$ cat src/rtl/mem_arb_pkg.sv
// mem_arbiter shared types: requester ids, FSM states, latency counter width.
// Build option MEM_ARB_RR_EN selects round-robin instead of fixed priority.
package mem_arb_pkg;

  typedef enum logic {
    INSTR = 1'b0,
    DATA  = 1'b1
  } owner_t;

  typedef enum logic {
    IDLE = 1'b0,
    BUSY = 1'b1
  } arb_state_t;

  localparam int LAT_CNT_W = 4;

endpackage

$ cat src/rtl/mem_arbiter_if.sv
// Fetch, load/store and memory command signals of mem_arbiter.
// slave is the arbiter's view, master the surrounding datapath/memory.
interface mem_arbiter_if #(
  parameter int ADDR_W = 32,
  parameter int DATA_W = 32
);

  logic              i_req;
  logic [ADDR_W-1:0] i_addr;
  logic              i_gnt;
  logic              i_rvalid;
  logic [DATA_W-1:0] i_rdata;

  logic                d_req;
  logic                d_we;
  logic [ADDR_W-1:0]   d_addr;
  logic [DATA_W-1:0]   d_wdata;
  logic [DATA_W/8-1:0] d_be;
  logic                d_gnt;
  logic                d_rvalid;
  logic [DATA_W-1:0]   d_rdata;

  logic                m_req;
  logic                m_we;
  logic [ADDR_W-1:0]   m_addr;
  logic [DATA_W-1:0]   m_wdata;
  logic [DATA_W/8-1:0] m_be;
  logic [DATA_W-1:0]   m_rdata;

  modport slave (
    input  i_req, i_addr,
    input  d_req, d_we, d_addr, d_wdata, d_be,
    input  m_rdata,
    output i_gnt, i_rvalid, i_rdata,
    output d_gnt, d_rvalid, d_rdata,
    output m_req, m_we, m_addr, m_wdata, m_be
  );

  modport master (
    output i_req, i_addr,
    output d_req, d_we, d_addr, d_wdata, d_be,
    output m_rdata,
    input  i_gnt, i_rvalid, i_rdata,
    input  d_gnt, d_rvalid, d_rdata,
    input  m_req, m_we, m_addr, m_wdata, m_be
  );

endinterface

$ cat src/rtl/mem_arb_pick.sv
// Combinational winner selection for mem_arbiter.
// MEM_ARB_RR_EN: round-robin on conflict; otherwise DATA beats INSTR.
module mem_arb_pick
  import mem_arb_pkg::*;
(
  input  logic   i_req,
  input  logic   d_req,
  input  owner_t last_owner,
  output owner_t winner,
  output logic   valid
);

  assign valid = i_req | d_req;

`ifdef MEM_ARB_RR_EN
  always_comb begin
    winner = INSTR;
    unique case ({i_req, d_req})
      2'b11:   winner = (last_owner == DATA) ? INSTR : DATA;
      2'b01:   winner = DATA;
      default: winner = INSTR;
    endcase
  end
`else
  logic unused_last;
  assign unused_last = last_owner;

  always_comb begin
    winner = INSTR;
    if (d_req) winner = DATA;
  end
`endif

endmodule

$ cat src/rtl/mem_arbiter.sv
// Shares one fixed-latency memory between fetch and load/store ports.
// MEM_ARB_RR_EN: round-robin arbitration; default is fixed DATA priority.
module mem_arbiter
  import mem_arb_pkg::*;
#(
  parameter int ADDR_W  = 32,
  parameter int DATA_W  = 32,
  parameter int MEM_LAT = 1
) (
  input logic          clk,
  input logic          reset,
  mem_arbiter_if.slave bus
);

  localparam int BE_W = DATA_W / 8;
  localparam logic [0:0] ST_IDLE = IDLE;
  localparam logic [0:0] ST_BUSY = BUSY;
  localparam logic [LAT_CNT_W-1:0] CNT_ONE = LAT_CNT_W'(1);

  logic [0:0]           state;
  logic [LAT_CNT_W-1:0] lat_cnt;
  owner_t               owner;
  owner_t               last_owner;
  owner_t               winner;
  logic                 win_vld;
  logic                 own_we;
  logic                 grant;
  logic                 pick_d;
  logic                 resp;

  mem_arb_pick u_pick (
    .i_req      (bus.i_req),
    .d_req      (bus.d_req),
    .last_owner (last_owner),
    .winner     (winner),
    .valid      (win_vld)
  );

  // reset gating keeps every output low while reset is held
  assign grant  = !reset && (state == ST_IDLE) && win_vld;
  assign pick_d = (winner == DATA);
  assign resp   = (state == ST_BUSY) && (lat_cnt == CNT_ONE);

  always_ff @(posedge clk or posedge reset) begin
    if (reset) begin
      state   <= ST_IDLE;
      lat_cnt <= '0;
      owner   <= INSTR;
      own_we  <= 1'b0;
    end else begin
      unique case (state)
        ST_IDLE: begin
          if (grant) begin
            state   <= ST_BUSY;
            owner   <= winner;
            own_we  <= pick_d && bus.d_we;
            lat_cnt <= LAT_CNT_W'(MEM_LAT);
          end
        end
        ST_BUSY: begin
          lat_cnt <= lat_cnt - CNT_ONE;
          if (lat_cnt == CNT_ONE) state <= ST_IDLE;
        end
        default: state <= ST_IDLE;
      endcase
    end
  end

`ifdef MEM_ARB_RR_EN
  always_ff @(posedge clk or posedge reset) begin
    if (reset)      last_owner <= INSTR;
    else if (grant) last_owner <= winner;
  end
`else
  assign last_owner = INSTR;
`endif

  assign bus.i_gnt = grant && !pick_d;
  assign bus.d_gnt = grant && pick_d;

  assign bus.m_req   = grant;
  assign bus.m_we    = grant && pick_d && bus.d_we;
  assign bus.m_addr  = !grant ? {ADDR_W{1'b0}}
                     : pick_d ? bus.d_addr : bus.i_addr;
  assign bus.m_wdata = (grant && pick_d) ? bus.d_wdata
                                         : {DATA_W{1'b0}};
  assign bus.m_be    = (grant && pick_d) ? bus.d_be
                                         : {BE_W{1'b0}};

  assign bus.i_rvalid = resp && (owner == INSTR);
  assign bus.d_rvalid = resp && (owner == DATA);
  assign bus.i_rdata  = bus.i_rvalid ? bus.m_rdata
                                     : {DATA_W{1'b0}};
  // stores acknowledge with zero data
  assign bus.d_rdata  = (bus.d_rvalid && !own_we) ? bus.m_rdata
                                                  : {DATA_W{1'b0}};

endmodule

$ cat src/flat_wrapper.sv
// flat-port wrapper written by rule: the top's interface ports become plain ports
module mem_arbiter_flat import mem_arb_pkg::*;
#(
  parameter int ADDR_W  = 32,
  parameter int DATA_W  = 32,
  parameter int MEM_LAT = 1
)
  (clk, reset, bus_i_req, bus_i_addr, bus_d_req, bus_d_we, bus_d_addr, bus_d_wdata, bus_d_be, bus_m_rdata, bus_i_gnt, bus_i_rvalid, bus_i_rdata, bus_d_gnt, bus_d_rvalid, bus_d_rdata, bus_m_req, bus_m_we, bus_m_addr, bus_m_wdata, bus_m_be);
  mem_arbiter_if #(.ADDR_W(ADDR_W), .DATA_W(DATA_W)) bus_i ();
  input logic clk;
  input logic reset;
  input wire logic [$bits(bus_i.i_req)-1:0] bus_i_req;
  input wire logic [$bits(bus_i.i_addr)-1:0] bus_i_addr;
  input wire logic [$bits(bus_i.d_req)-1:0] bus_d_req;
  input wire logic [$bits(bus_i.d_we)-1:0] bus_d_we;
  input wire logic [$bits(bus_i.d_addr)-1:0] bus_d_addr;
  input wire logic [$bits(bus_i.d_wdata)-1:0] bus_d_wdata;
  input wire logic [$bits(bus_i.d_be)-1:0] bus_d_be;
  input wire logic [$bits(bus_i.m_rdata)-1:0] bus_m_rdata;
  output wire logic [$bits(bus_i.i_gnt)-1:0] bus_i_gnt;
  output wire logic [$bits(bus_i.i_rvalid)-1:0] bus_i_rvalid;
  output wire logic [$bits(bus_i.i_rdata)-1:0] bus_i_rdata;
  output wire logic [$bits(bus_i.d_gnt)-1:0] bus_d_gnt;
  output wire logic [$bits(bus_i.d_rvalid)-1:0] bus_d_rvalid;
  output wire logic [$bits(bus_i.d_rdata)-1:0] bus_d_rdata;
  output wire logic [$bits(bus_i.m_req)-1:0] bus_m_req;
  output wire logic [$bits(bus_i.m_we)-1:0] bus_m_we;
  output wire logic [$bits(bus_i.m_addr)-1:0] bus_m_addr;
  output wire logic [$bits(bus_i.m_wdata)-1:0] bus_m_wdata;
  output wire logic [$bits(bus_i.m_be)-1:0] bus_m_be;
  assign bus_i.i_req = bus_i_req;
  assign bus_i.i_addr = bus_i_addr;
  assign bus_i.d_req = bus_d_req;
  assign bus_i.d_we = bus_d_we;
  assign bus_i.d_addr = bus_d_addr;
  assign bus_i.d_wdata = bus_d_wdata;
  assign bus_i.d_be = bus_d_be;
  assign bus_i.m_rdata = bus_m_rdata;
  assign bus_i_gnt = bus_i.i_gnt;
  assign bus_i_rvalid = bus_i.i_rvalid;
  assign bus_i_rdata = bus_i.i_rdata;
  assign bus_d_gnt = bus_i.d_gnt;
  assign bus_d_rvalid = bus_i.d_rvalid;
  assign bus_d_rdata = bus_i.d_rdata;
  assign bus_m_req = bus_i.m_req;
  assign bus_m_we = bus_i.m_we;
  assign bus_m_addr = bus_i.m_addr;
  assign bus_m_wdata = bus_i.m_wdata;
  assign bus_m_be = bus_i.m_be;
  mem_arbiter #(.ADDR_W(ADDR_W), .DATA_W(DATA_W), .MEM_LAT(MEM_LAT)) u_core (.clk(clk), .reset(reset), .bus(bus_i));
endmodule
$ cat config.mk
export PLATFORM = asap7
export DESIGN_NAME = mem_arbiter_flat
export DESIGN_NICKNAME = d
export VERILOG_FILES = /design/src/rtl/mem_arb_pkg.sv /design/src/rtl/mem_arbiter_if.sv /design/src/rtl/mem_arb_pick.sv /design/src/rtl/mem_arbiter.sv /design/src/flat_wrapper.sv
export SDC_FILE = /design/constraint.sdc
export NUM_CORES = 1
export LEC_CHECK = 0
export BUFFER_PORTS_ARGS = -buffer_cell BUFx2_ASAP7_75t_R
export CAP_MARGIN = 40
export CELL_PAD_IN_SITES_DETAIL_PLACEMENT = 1
export CELL_PAD_IN_SITES_GLOBAL_PLACEMENT = 2
export CORE_MARGIN = 0.5
export CORE_UTILIZATION = 14
export CORNER = BC
export CTS_CLUSTER_DIAMETER = 50
export DETAILED_ROUTE_END_ITERATION = 16
export GPL_ROUTABILITY_DRIVEN = 0
export PLACE_DENSITY_LB_ADDON = 0.1
export RECOVER_POWER = 100
export SLEW_MARGIN = 20
export SYNTH_ARGS = -nofsm -noshare
export SYNTH_HDL_FRONTEND = slang
export SYNTH_SLANG_ARGS = --single-unit
$ cat constraint.sdc
# times in ps, capacitances in fF
create_clock -name clk -period 150 [get_ports clk]
set_input_delay 7.5 -clock clk [delete_from_list [all_inputs] [get_ports clk]]
set_output_delay 7.5 -clock clk [all_outputs]
set_load 3 [all_outputs]
; ---- Word level (Yosys, flattened, before mapping)
; Index checks and enable logic that the tools add are counted.
[word_totals]
output_inout_bits = 138
in_bits = 137
register_bits = 7
word_cells = 36
[classes]
addsub = 1
eq_ne = 2
bitwise = 3
n_mux = 12
reduce_logical = 14
[ops]
columns = op, count
row1 = two-way mux 32 bit, 5
row2 = logical AND 1 bit, 10
row3 = two-way mux 4 bit, 2
row4 = one-hot mux 4 bit (2 select lines), 1
row5 = equality test 4 x 1 -> 1 bit (second input constant), 1
row6 = subtractor 4 x 1 -> 4 bit (second input constant), 1
row7 = logical NOT 1 bit, 3
row8 = two-way mux 1 bit, 3
row9 = inequality test 2 x 1 -> 1 bit (second input constant), 1
row10 = inverter 1 bit, 2
row11 = one-hot mux 1 bit (2 select lines), 1
row12 = AND reduction 2 bit, 1
row13 = bitwise OR 1 bit, 1

; ---- Depth between registers and ports, before layout
; Gate-level depths: netlist of run 1.
[depth]
ltp_word = 5
depth_mapped = 6

; ---- Hierarchy
; From an unflattened synthesis of run 1, not the netlist that was laid out.
[unflattened]
hier_cells = 272
hier_area_um2 = 25.544
[by_module_without_submodules]
columns = mod, seq_area_each_um2, n_inst, cells_each, area_per_inst_um2
row1 = mem_arbiter, 2.654, 1, 270, 25.296
row2 = mem_arb_pick, 0.000, 1, 2, 0.248

; ---- Least setup slack after synthesis of run 1
; Ideal clock, no wire load.
[synth_path]
kind = register to output
from = reg u_core.state
to = out bus_d_rdata[10]
slack_ps = -18.5
path_buffers = 2
arrival_time_ps = 161.0
stages_incl_launch_ff = 6
cell_sequence = DFFASRHQNx1 > INVx3 > AND5x2 > BUFx6f > BUFx6f > AND4x1
[synth_via]
elab_chain_len = 4
[synth_lines]
columns = item, line_no
row1 = from (decl), mem_arbiter.sv:20  ; logic [0:0] state;
row2 = from (signal assigned), mem_arbiter.sv:46  ; state <= ST_IDLE;
row3 = from (signal assigned), mem_arbiter.sv:54  ; state <= ST_BUSY;
row4 = from (signal assigned), mem_arbiter.sv:62  ; if (lat_cnt == CNT_ONE) state <= ST_IDLE;
row5 = logical AND 1 bit, mem_arbiter.sv:42  ; assign resp = (state == ST_BUSY) && (lat_cnt == CNT_ONE);
row6 = logical AND 1 bit, mem_arbiter.sv:91  ; assign bus.d_rvalid = resp && (owner == DATA);
row7 = logical AND 1 bit, mem_arbiter.sv:95  ; assign bus.d_rdata = (bus.d_rvalid && !own_we) ? bus.m_rdata
row8 = two-way mux 32 bit, mem_arbiter.sv:95
row9 = to (decl), flat_wrapper.sv:25  ; output wire logic [$bits(bus_i.d_rdata)-1:0] bus_d_rdata;
; No other way between the ends.

; ---- Worst setup path after layout of run 1
[layout_path]
from = reg u_core.lat_cnt[0]
to = out bus_d_rdata[9]
[layout_via]
elab_chain_len = 5
[layout_lines]
columns = item, line_no
row1 = from (decl), mem_arbiter.sv:21  ; logic [LAT_CNT_W-1:0] lat_cnt;
row2 = from (signal assigned), mem_arbiter.sv:57  ; lat_cnt <= LAT_CNT_W'(MEM_LAT);
row3 = from (signal assigned), mem_arbiter.sv:61  ; lat_cnt <= lat_cnt - CNT_ONE;
row4 = equality test 4 x 1 -> 1 bit, mem_arbiter.sv:42
row5 = logical AND 1 bit, mem_arbiter.sv:42
row6 = logical AND 1 bit, mem_arbiter.sv:91
row7 = logical AND 1 bit, mem_arbiter.sv:95
row8 = two-way mux 32 bit, mem_arbiter.sv:95
; No other way between the ends.

==> summary.md, run 1 <==
| Metric | Value |
|---|---|
| WL M4 | 162 um |
| Failing checks | negative setup slack |
| Antenna Cells | 0 |
| Layout Skew | 1.42 ps |
| Final-report setup violation count | 140 |
| Final nets | 705 |
| Reg2reg start | u_core.state |
| Critical path startpoint category | register |
| Reg clk slew, reported paths | 9 ps |
| DP HPWL | 1.00 mm |
| Routed wl M3 | 530 um |
| Hold WC Path Type | in2reg |
| Seq. cell area | 2.65 sq um |
| Critical path data required time | 143 ps |
| Synth area leader | AND2x2 |
| Vias in the first global route | 3951 |
| Synthesis Warnings | 1 |
| Port Buf Inserts | 274 |
| Residual DRC | 0 |
| Combinational power share | 86.1% |
| Util after Layout | 34.6% |
| Peak Freq | 4.94 GHz |
| Internal | 1.09 mW |
| I/O Pins | 275 |
| P per Cell Area | 30100 nW/um^2 |
| DIE WIDTH | 14.7 um |
| DR vias/cell | 5.61 |
| Multi-input gate area | 25.0 sq um |
| Setup WS post-layout | -52.4 ps |
| Area Growth Syn to Fin | 142% |
| Netlist cell types | 22 |
| Core Rows | 50 |
| Post-synthesis sequential element count | 7 |
| Post-Synthesis Cells | 270 |
| GR Overflow Total | 0 |
| Seq/Total Area, Yosys | 10.1% |
| CTS H-tree depth | 1 |
| Drt initial violations | 30 |
| Drt first pass iters | 3 |
| Rel. slew slack | 78.6% |
| GR Util All Layers | 6.70% |
| Share of cells above drive strength 1 | 80.4% |
| Die area | 216 sq um |
| Post-Syn Area | 26.3 sq um |
| Status | finished with violations |
| Leak Pwr | 54.0 nW |
| M2 wire length | 457 um |
| CP Class | reg2out |
| Bufs on Longest Clock Path | 2 |
| WL final | 1.25 mm |
| Post-DRT Antenna Nets | 0 |
| Clk sinks | 7 |
| Slew Viols, Final | 0 |
| Largest net degree at the start of global routing | 35 |
| Chip Height | 14.7 um |
| Area contributors post-synth | AND2x2 (35%), AND4x1 (13%), AO21x1 (12%) |
| Ys flop type | DFFASRHQNx1 |
| HP Start | bus_i_req |
| Worst setup path start | u_core.lat_cnt[0] |
| Max VDD drop | 6.55 mV |
| Clock power share | 6.4% |
| Net Sw Power | 0.820 mW |
| Avg Cell Area, Syn | 0.0973 sq um |
| CP Capture Type | output pin |
| Effective utilization at floorplan | 14.3% |
| First-pass GRT wire length | 1.89 mm |
| Count leader, synth | AND2x2 |
| Clk root buf | BUFx4 |
| WP data arrival | 195 ps |
| Unrepaired setup endpoints after global routing | true |
| Vias | 3741 |
| Minimum clock period | 202 ps |
| Tot Pwr | 1.91 mW |
| Core area | 184 sq um |
| CTS tree | done |
| Worst skew pair latency | 35 ps |
| Async set-reset flop share out of synthesis | 100% |
| Synth top area share | 34.6% |
| Sw frac | 42.9% |
| Register share of total power | 7.5% |
| Num CTS Buffers | 3 |
| Fillcell total | 1170 |
| Critical path peak fanout | 31 |
| Synth top cells by count | AND2x2 (104), AO21x1 (36), AND3x1 (34) |
| Period Utilization, post-route | 135% |
| Final Hold Fails | 0 |
| Max Cap Viol | 0 |
| Pin slew with the least headroom to its limit | 68.6 ps |
| Routed WL per cell | 1.87 um |
[per-layer routing]
metal  part of all wire [%]  up-vias  GRT usage (%)
M1                        -     1511              -
M2                       37     1772           14.0
M3                       42      312           12.4
M4                       13      144           3.52
M5                      7.8        2           3.06
M6                        0        0              0
M7                        0        -              0
[final timing paths]
kind,to,slack (ps),cells after the start
worst max register to register,u_core.own_we,-15,6
worst min register to register,u_core.own_we,71,3
worst max-delay path,bus_d_rdata[9],-52,5
worst min-delay path,u_core.lat_cnt[0],9,4
min in group asynchronous,u_core.lat_cnt[2],10,4
max in group asynchronous,u_core.lat_cnt[0],125,4
[flip-flops by register name, indices dropped and copies added (netlist names)]
register / count
u_core.owner: 1
u_core.own_we: 1
u_core.state: 1
u_core.lat_cnt: 4
[final cells by class]
cell class | instances | area share (%)
clock buffer | 4 | 0.850
inverter | 11 | 0.873
multi-input combinational | 221 | 39.4
sequential | 7 | 4.18
tap | 100 | 4.59
tie | 7 | 0.482
timing repair buffer | 317 | 49.7
[layout by cell type (no fill, tap or decap)]
master,count
BUFx2,175
BUFx6f,103
AND2x4,69
BUFx3,37
AO21x1,36
AND2x2,35
AND4x1,33
AND3x2,18
AND3x1,15
INVx1,8
DFFASRHQNx1,7
TIEHIx1,7
OA211x2,3
BUFx4,3
INVx3,2
XNOR2x2,2
OR3x1,2
BUFx12f,2
NOR2x2,1
INVx2,1
AOI21x1,1
AND3x4,1
AO22x2,1
OR5x1,1
AO31x2,1
AND5x2,1
OR4x1,1
BUFx12,1
[cells by family after synthesis]
group           Yosys count  synth area share [%]
flops                     7                  10.1
simple gates            177                  61.9
compound gates           42                  15.1
buf+inv                  41                  11.4
xor+xnor                  2                  1.22
other cells               1                 0.166
[metrics by stage]
step	setup slack [ps]	TNS, ps	cells	instance area, sq um	hold slack (ps)
4_1_cts	-48.8	-5539	668	62.1	6.78
5_1_grt	-58.1	-6307	667	63.5	10.1
2_1_floorplan	-17.3	-1012	276	28.7	4.70
6_report	-52.4	-5481	667	63.5	9.05
3_3_place_gp	-12.4	-879	646	51.7	22.8
3_5_place_dp	-13.5	-927	646	51.7	23.3
[worst max-delay path, cell delays in order (launching register included)]
cell,delay (ps)
DFFASRHQNx1,45
INVx2,10
AND5x2,34
BUFx6f,23
AND4x1,25
BUFx2,18
[power groups by stage]
stage / clock [mW] / combinational, mW / sequential, mW
2_1_floorplan: 0 / 0.910 / 0.166
3_3_place_gp: 0 / 1.32 / 0.146
3_5_place_dp: 0 / 1.32 / 0.146
4_1_cts: 0.123 / 1.60 / 0.144
5_1_grt: 0.126 / 1.71 / 0.145
6_report: 0.122 / 1.64 / 0.143
[what timing repair did]
item	in CTS	in global routing
endpoints found under the hold margin	8	0
setup buffers	9	4
pin swaps	22	19
resized for setup	241	60
gates cloned	6	0
hold buffers	3	0
setup endpoints to repair	137	140
Power figures use the tool's default switching activity.
==> inputs of run 2 (changes only) <==
--- a/config.mk
+++ b/config.mk
@@ -15,6 +15,7 @@
 export CTS_CLUSTER_DIAMETER = 50
 export DETAILED_ROUTE_END_ITERATION = 16
 export GPL_ROUTABILITY_DRIVEN = 0
+export GPL_TIMING_DRIVEN = 0
 export PLACE_DENSITY_LB_ADDON = 0.1
 export RECOVER_POWER = 100
 export SLEW_MARGIN = 20
==> run 2 against run 1 <==
The run still ends with negative setup slack unresolved. Utilization increased by 0.96 points. Die area did not move. Register-to-register slack worse by 8 ps. Total power increased by 3.8%. Clock power down 30%. Clock skew down 0.070 ps. Critical path depth rose by 1. Combinational power increased by 6%. Critical endpoint is now bus_i_rdata[20].
==> summary.md, run 2 (synthesized netlist as in run 1, its figures left out) <==
| Metric | Value |
|---|---|
| Post-placement cell count | 649 |
| Commonest non-fill, non-tap cell in the layout | BUFx2 |
| Sw frac | 42.8% |
| Drt initial violations | 78 |
| Register share of total power | 8.0% |
| GR Util All Layers | 6.93% |
| Pin slew with the least headroom to its limit | 43.3 ps |
| First-pass GRT wire length | 1.96 mm |
| Fillcell total | 1173 |
| Final Instance Count excl. Fillers | 683 |
| Layout Skew | 1.35 ps |
| Final nets | 721 |
| CTS H-tree depth | 1 |
| Unrepaired setup endpoints after global routing | true |
| Biggest register | u_core.lat_cnt |
| Max VDD drop | 4.84 mV |
| Clock power share | 4.3% |
| Critical path data required time | 143 ps |
| Period Utilization, post-route | 137% |
| WL final | 1.29 mm |
| Max Cap Viol | 0 |
| Reg2reg end | u_core.own_we |
| R2r worst-path depth | 7 |
| Antenna Cells | 0 |
| Die area | 216 sq um |
| Leak Pwr | 55.7 nW |
| Combinational power share | 87.7% |
| Rel. slew slack | 86.5% |
| Setup WS post-layout | -55.5 ps |
| Core Rows | 50 |
| Critical path peak fanout | 10 |
| GR Overflow Total | 0 |
| Core area | 184 sq um |
| Reg2reg start | u_core.state |
| Worst skew pair latency | 35 ps |
| Final-report setup violation count | 140 |
| Post-DRT Antenna Nets | 0 |
| Total negative slack | -6205 ps |
| Minimum clock period | 206 ps |
| Critical path startpoint category | register |
| DR vias/cell | 5.59 |
| P per Cell Area | 30400 nW/um^2 |
| Hold WC Path Type | in2async |
| DP HPWL | 1.05 mm |
| Slew Viols, Final | 0 |
| CP Class | reg2out |
| Status | finished with violations |
| Internal | 1.13 mW |
| CTS tree | done |
| R2R setup slack | -23 ps |
| Reg clk slew, reported paths | 10 ps |
| Clk sinks | 7 |
| I/O Pins | 275 |
| Peak Freq | 4.87 GHz |
| Largest net degree at the start of global routing | 11 |
| Share of cells above drive strength 1 | 81.0% |
| Failing checks | negative setup slack |
| Util after Layout | 35.5% |
| Routed WL per cell | 1.89 um |
| Area Growth Syn to Fin | 148% |
| Vias in the first global route | 4072 |
| Largest register FFs | 4 |
| Chip Height | 14.7 um |
| Final Hold Fails | 0 |
| Net Sw Power | 0.848 mW |
| Residual DRC | 0 |
| Bufs on Longest Clock Path | 2 |
| Min Hold Slack | 0.677 ps |
| Vias | 3815 |
| CP Capture Type | output pin |
| Port Buf Inserts | 273 |
| DIE WIDTH | 14.7 um |
| Clk root buf | BUFx4 |
| WP data arrival | 198 ps |
| Most frequent cells in the layout | BUFx2 (179), BUFx6f (107), AND2x4 (70), BUFx3 (45), AO21x1 (36) |
| Num CTS Buffers | 3 |
| Drt first pass iters | 2 |
| Tot Pwr | 1.98 mW |
| Effective utilization at floorplan | 14.3% |
[run 2: cell count changes in the layout (fill, tap and decap cells not counted)]
cell / change
AND2x4: +1
BUFx2: +4
AND3x4: +1
AND3x2: -1
BUFx6f: +4
BUFx12f: +1
AND2x2: -1
BUFx3: +8
BUFx12: -1
[run 2: area by class of cell]
class / count / area (sq um) / share of cell area, %
tap: 100 / 2.92 / 4.47
clock buffer: 4 / 0.379 / 0.581
tie: 7 / 0.306 / 0.469
multi-input combinational: 221 / 25.2 / 38.5
inverter: 11 / 0.554 / 0.849
sequential: 7 / 2.65 / 4.07
timing repair buffer: 305 / 30.1 / 46.1
buffer: 28 / 3.21 / 4.92
[run 2: power groups by stage]
stage	clock network [mW]	logic (mW)	registers, mW
after CTS	0.0843	1.68	0.161
after global placement	0	1.27	0.176
after global routing	0.0889	1.81	0.162
after detailed placement	0	1.27	0.176
after floorplan	0	0.910	0.166
final	0.0853	1.74	0.159
[run 2: what timing repair did]
action / CTS / global route
pin swaps: 31 / 21
hold buffers: 3 / 0
setup endpoints to repair: 138 / 140
endpoints found under the hold margin: 8 / 0
setup buffers: 16 / 9
cloned: 9 / 0
resized for setup: 295 / 39
[run 2: metal layers]
metal | up-vias | GRT usage, % | wire length [um] | share of wire (%)
M1 | 1544 | - | - | -
M2 | 1789 | 13.2 | 431 | 33
M3 | 323 | 13.4 | 558 | 43
M4 | 159 | 4.04 | 188 | 15
M5 | 0 | 3.43 | 113 | 8.7
M6 | 0 | 0 | 0 | 0
M7 | - | 0 | 0 | 0
[run 2: critical path, stage by stage (launching register included)]
cell and delay, ps:
DFFASRHQNx1 45, INVx2 11, AND5x2 33, BUFx6f 18, BUFx6f 16, AND3x2 20, BUFx2 17
[run 2: stage by stage]
stage | setup slack, ps | instance area (sq um)
finish | -55.5 | 65.3
global route | -60.4 | 65.3
CTS | -54.7 | 63.4
detailed placement | -42.5 | 51.5
global placement | -42.7 | 51.5
floorplan | -17.3 | 28.7
[run 2: how the worst max path moves through the flow]
stage	from	to	slack, ps	cells past startpoint
after floorplan	u_core.state	bus_d_rdata[10]	-17	5
after global placement	u_core.state	bus_i_rdata[15]	-43	6
after detailed placement	u_core.state	bus_i_rdata[27]	-43	6
after CTS	u_core.lat_cnt[0]	bus_i_rdata[27]	-55	6
after global routing	u_core.lat_cnt[0]	bus_i_rdata[15]	-60	6
final	u_core.lat_cnt[0]	bus_i_rdata[20]	-56	6
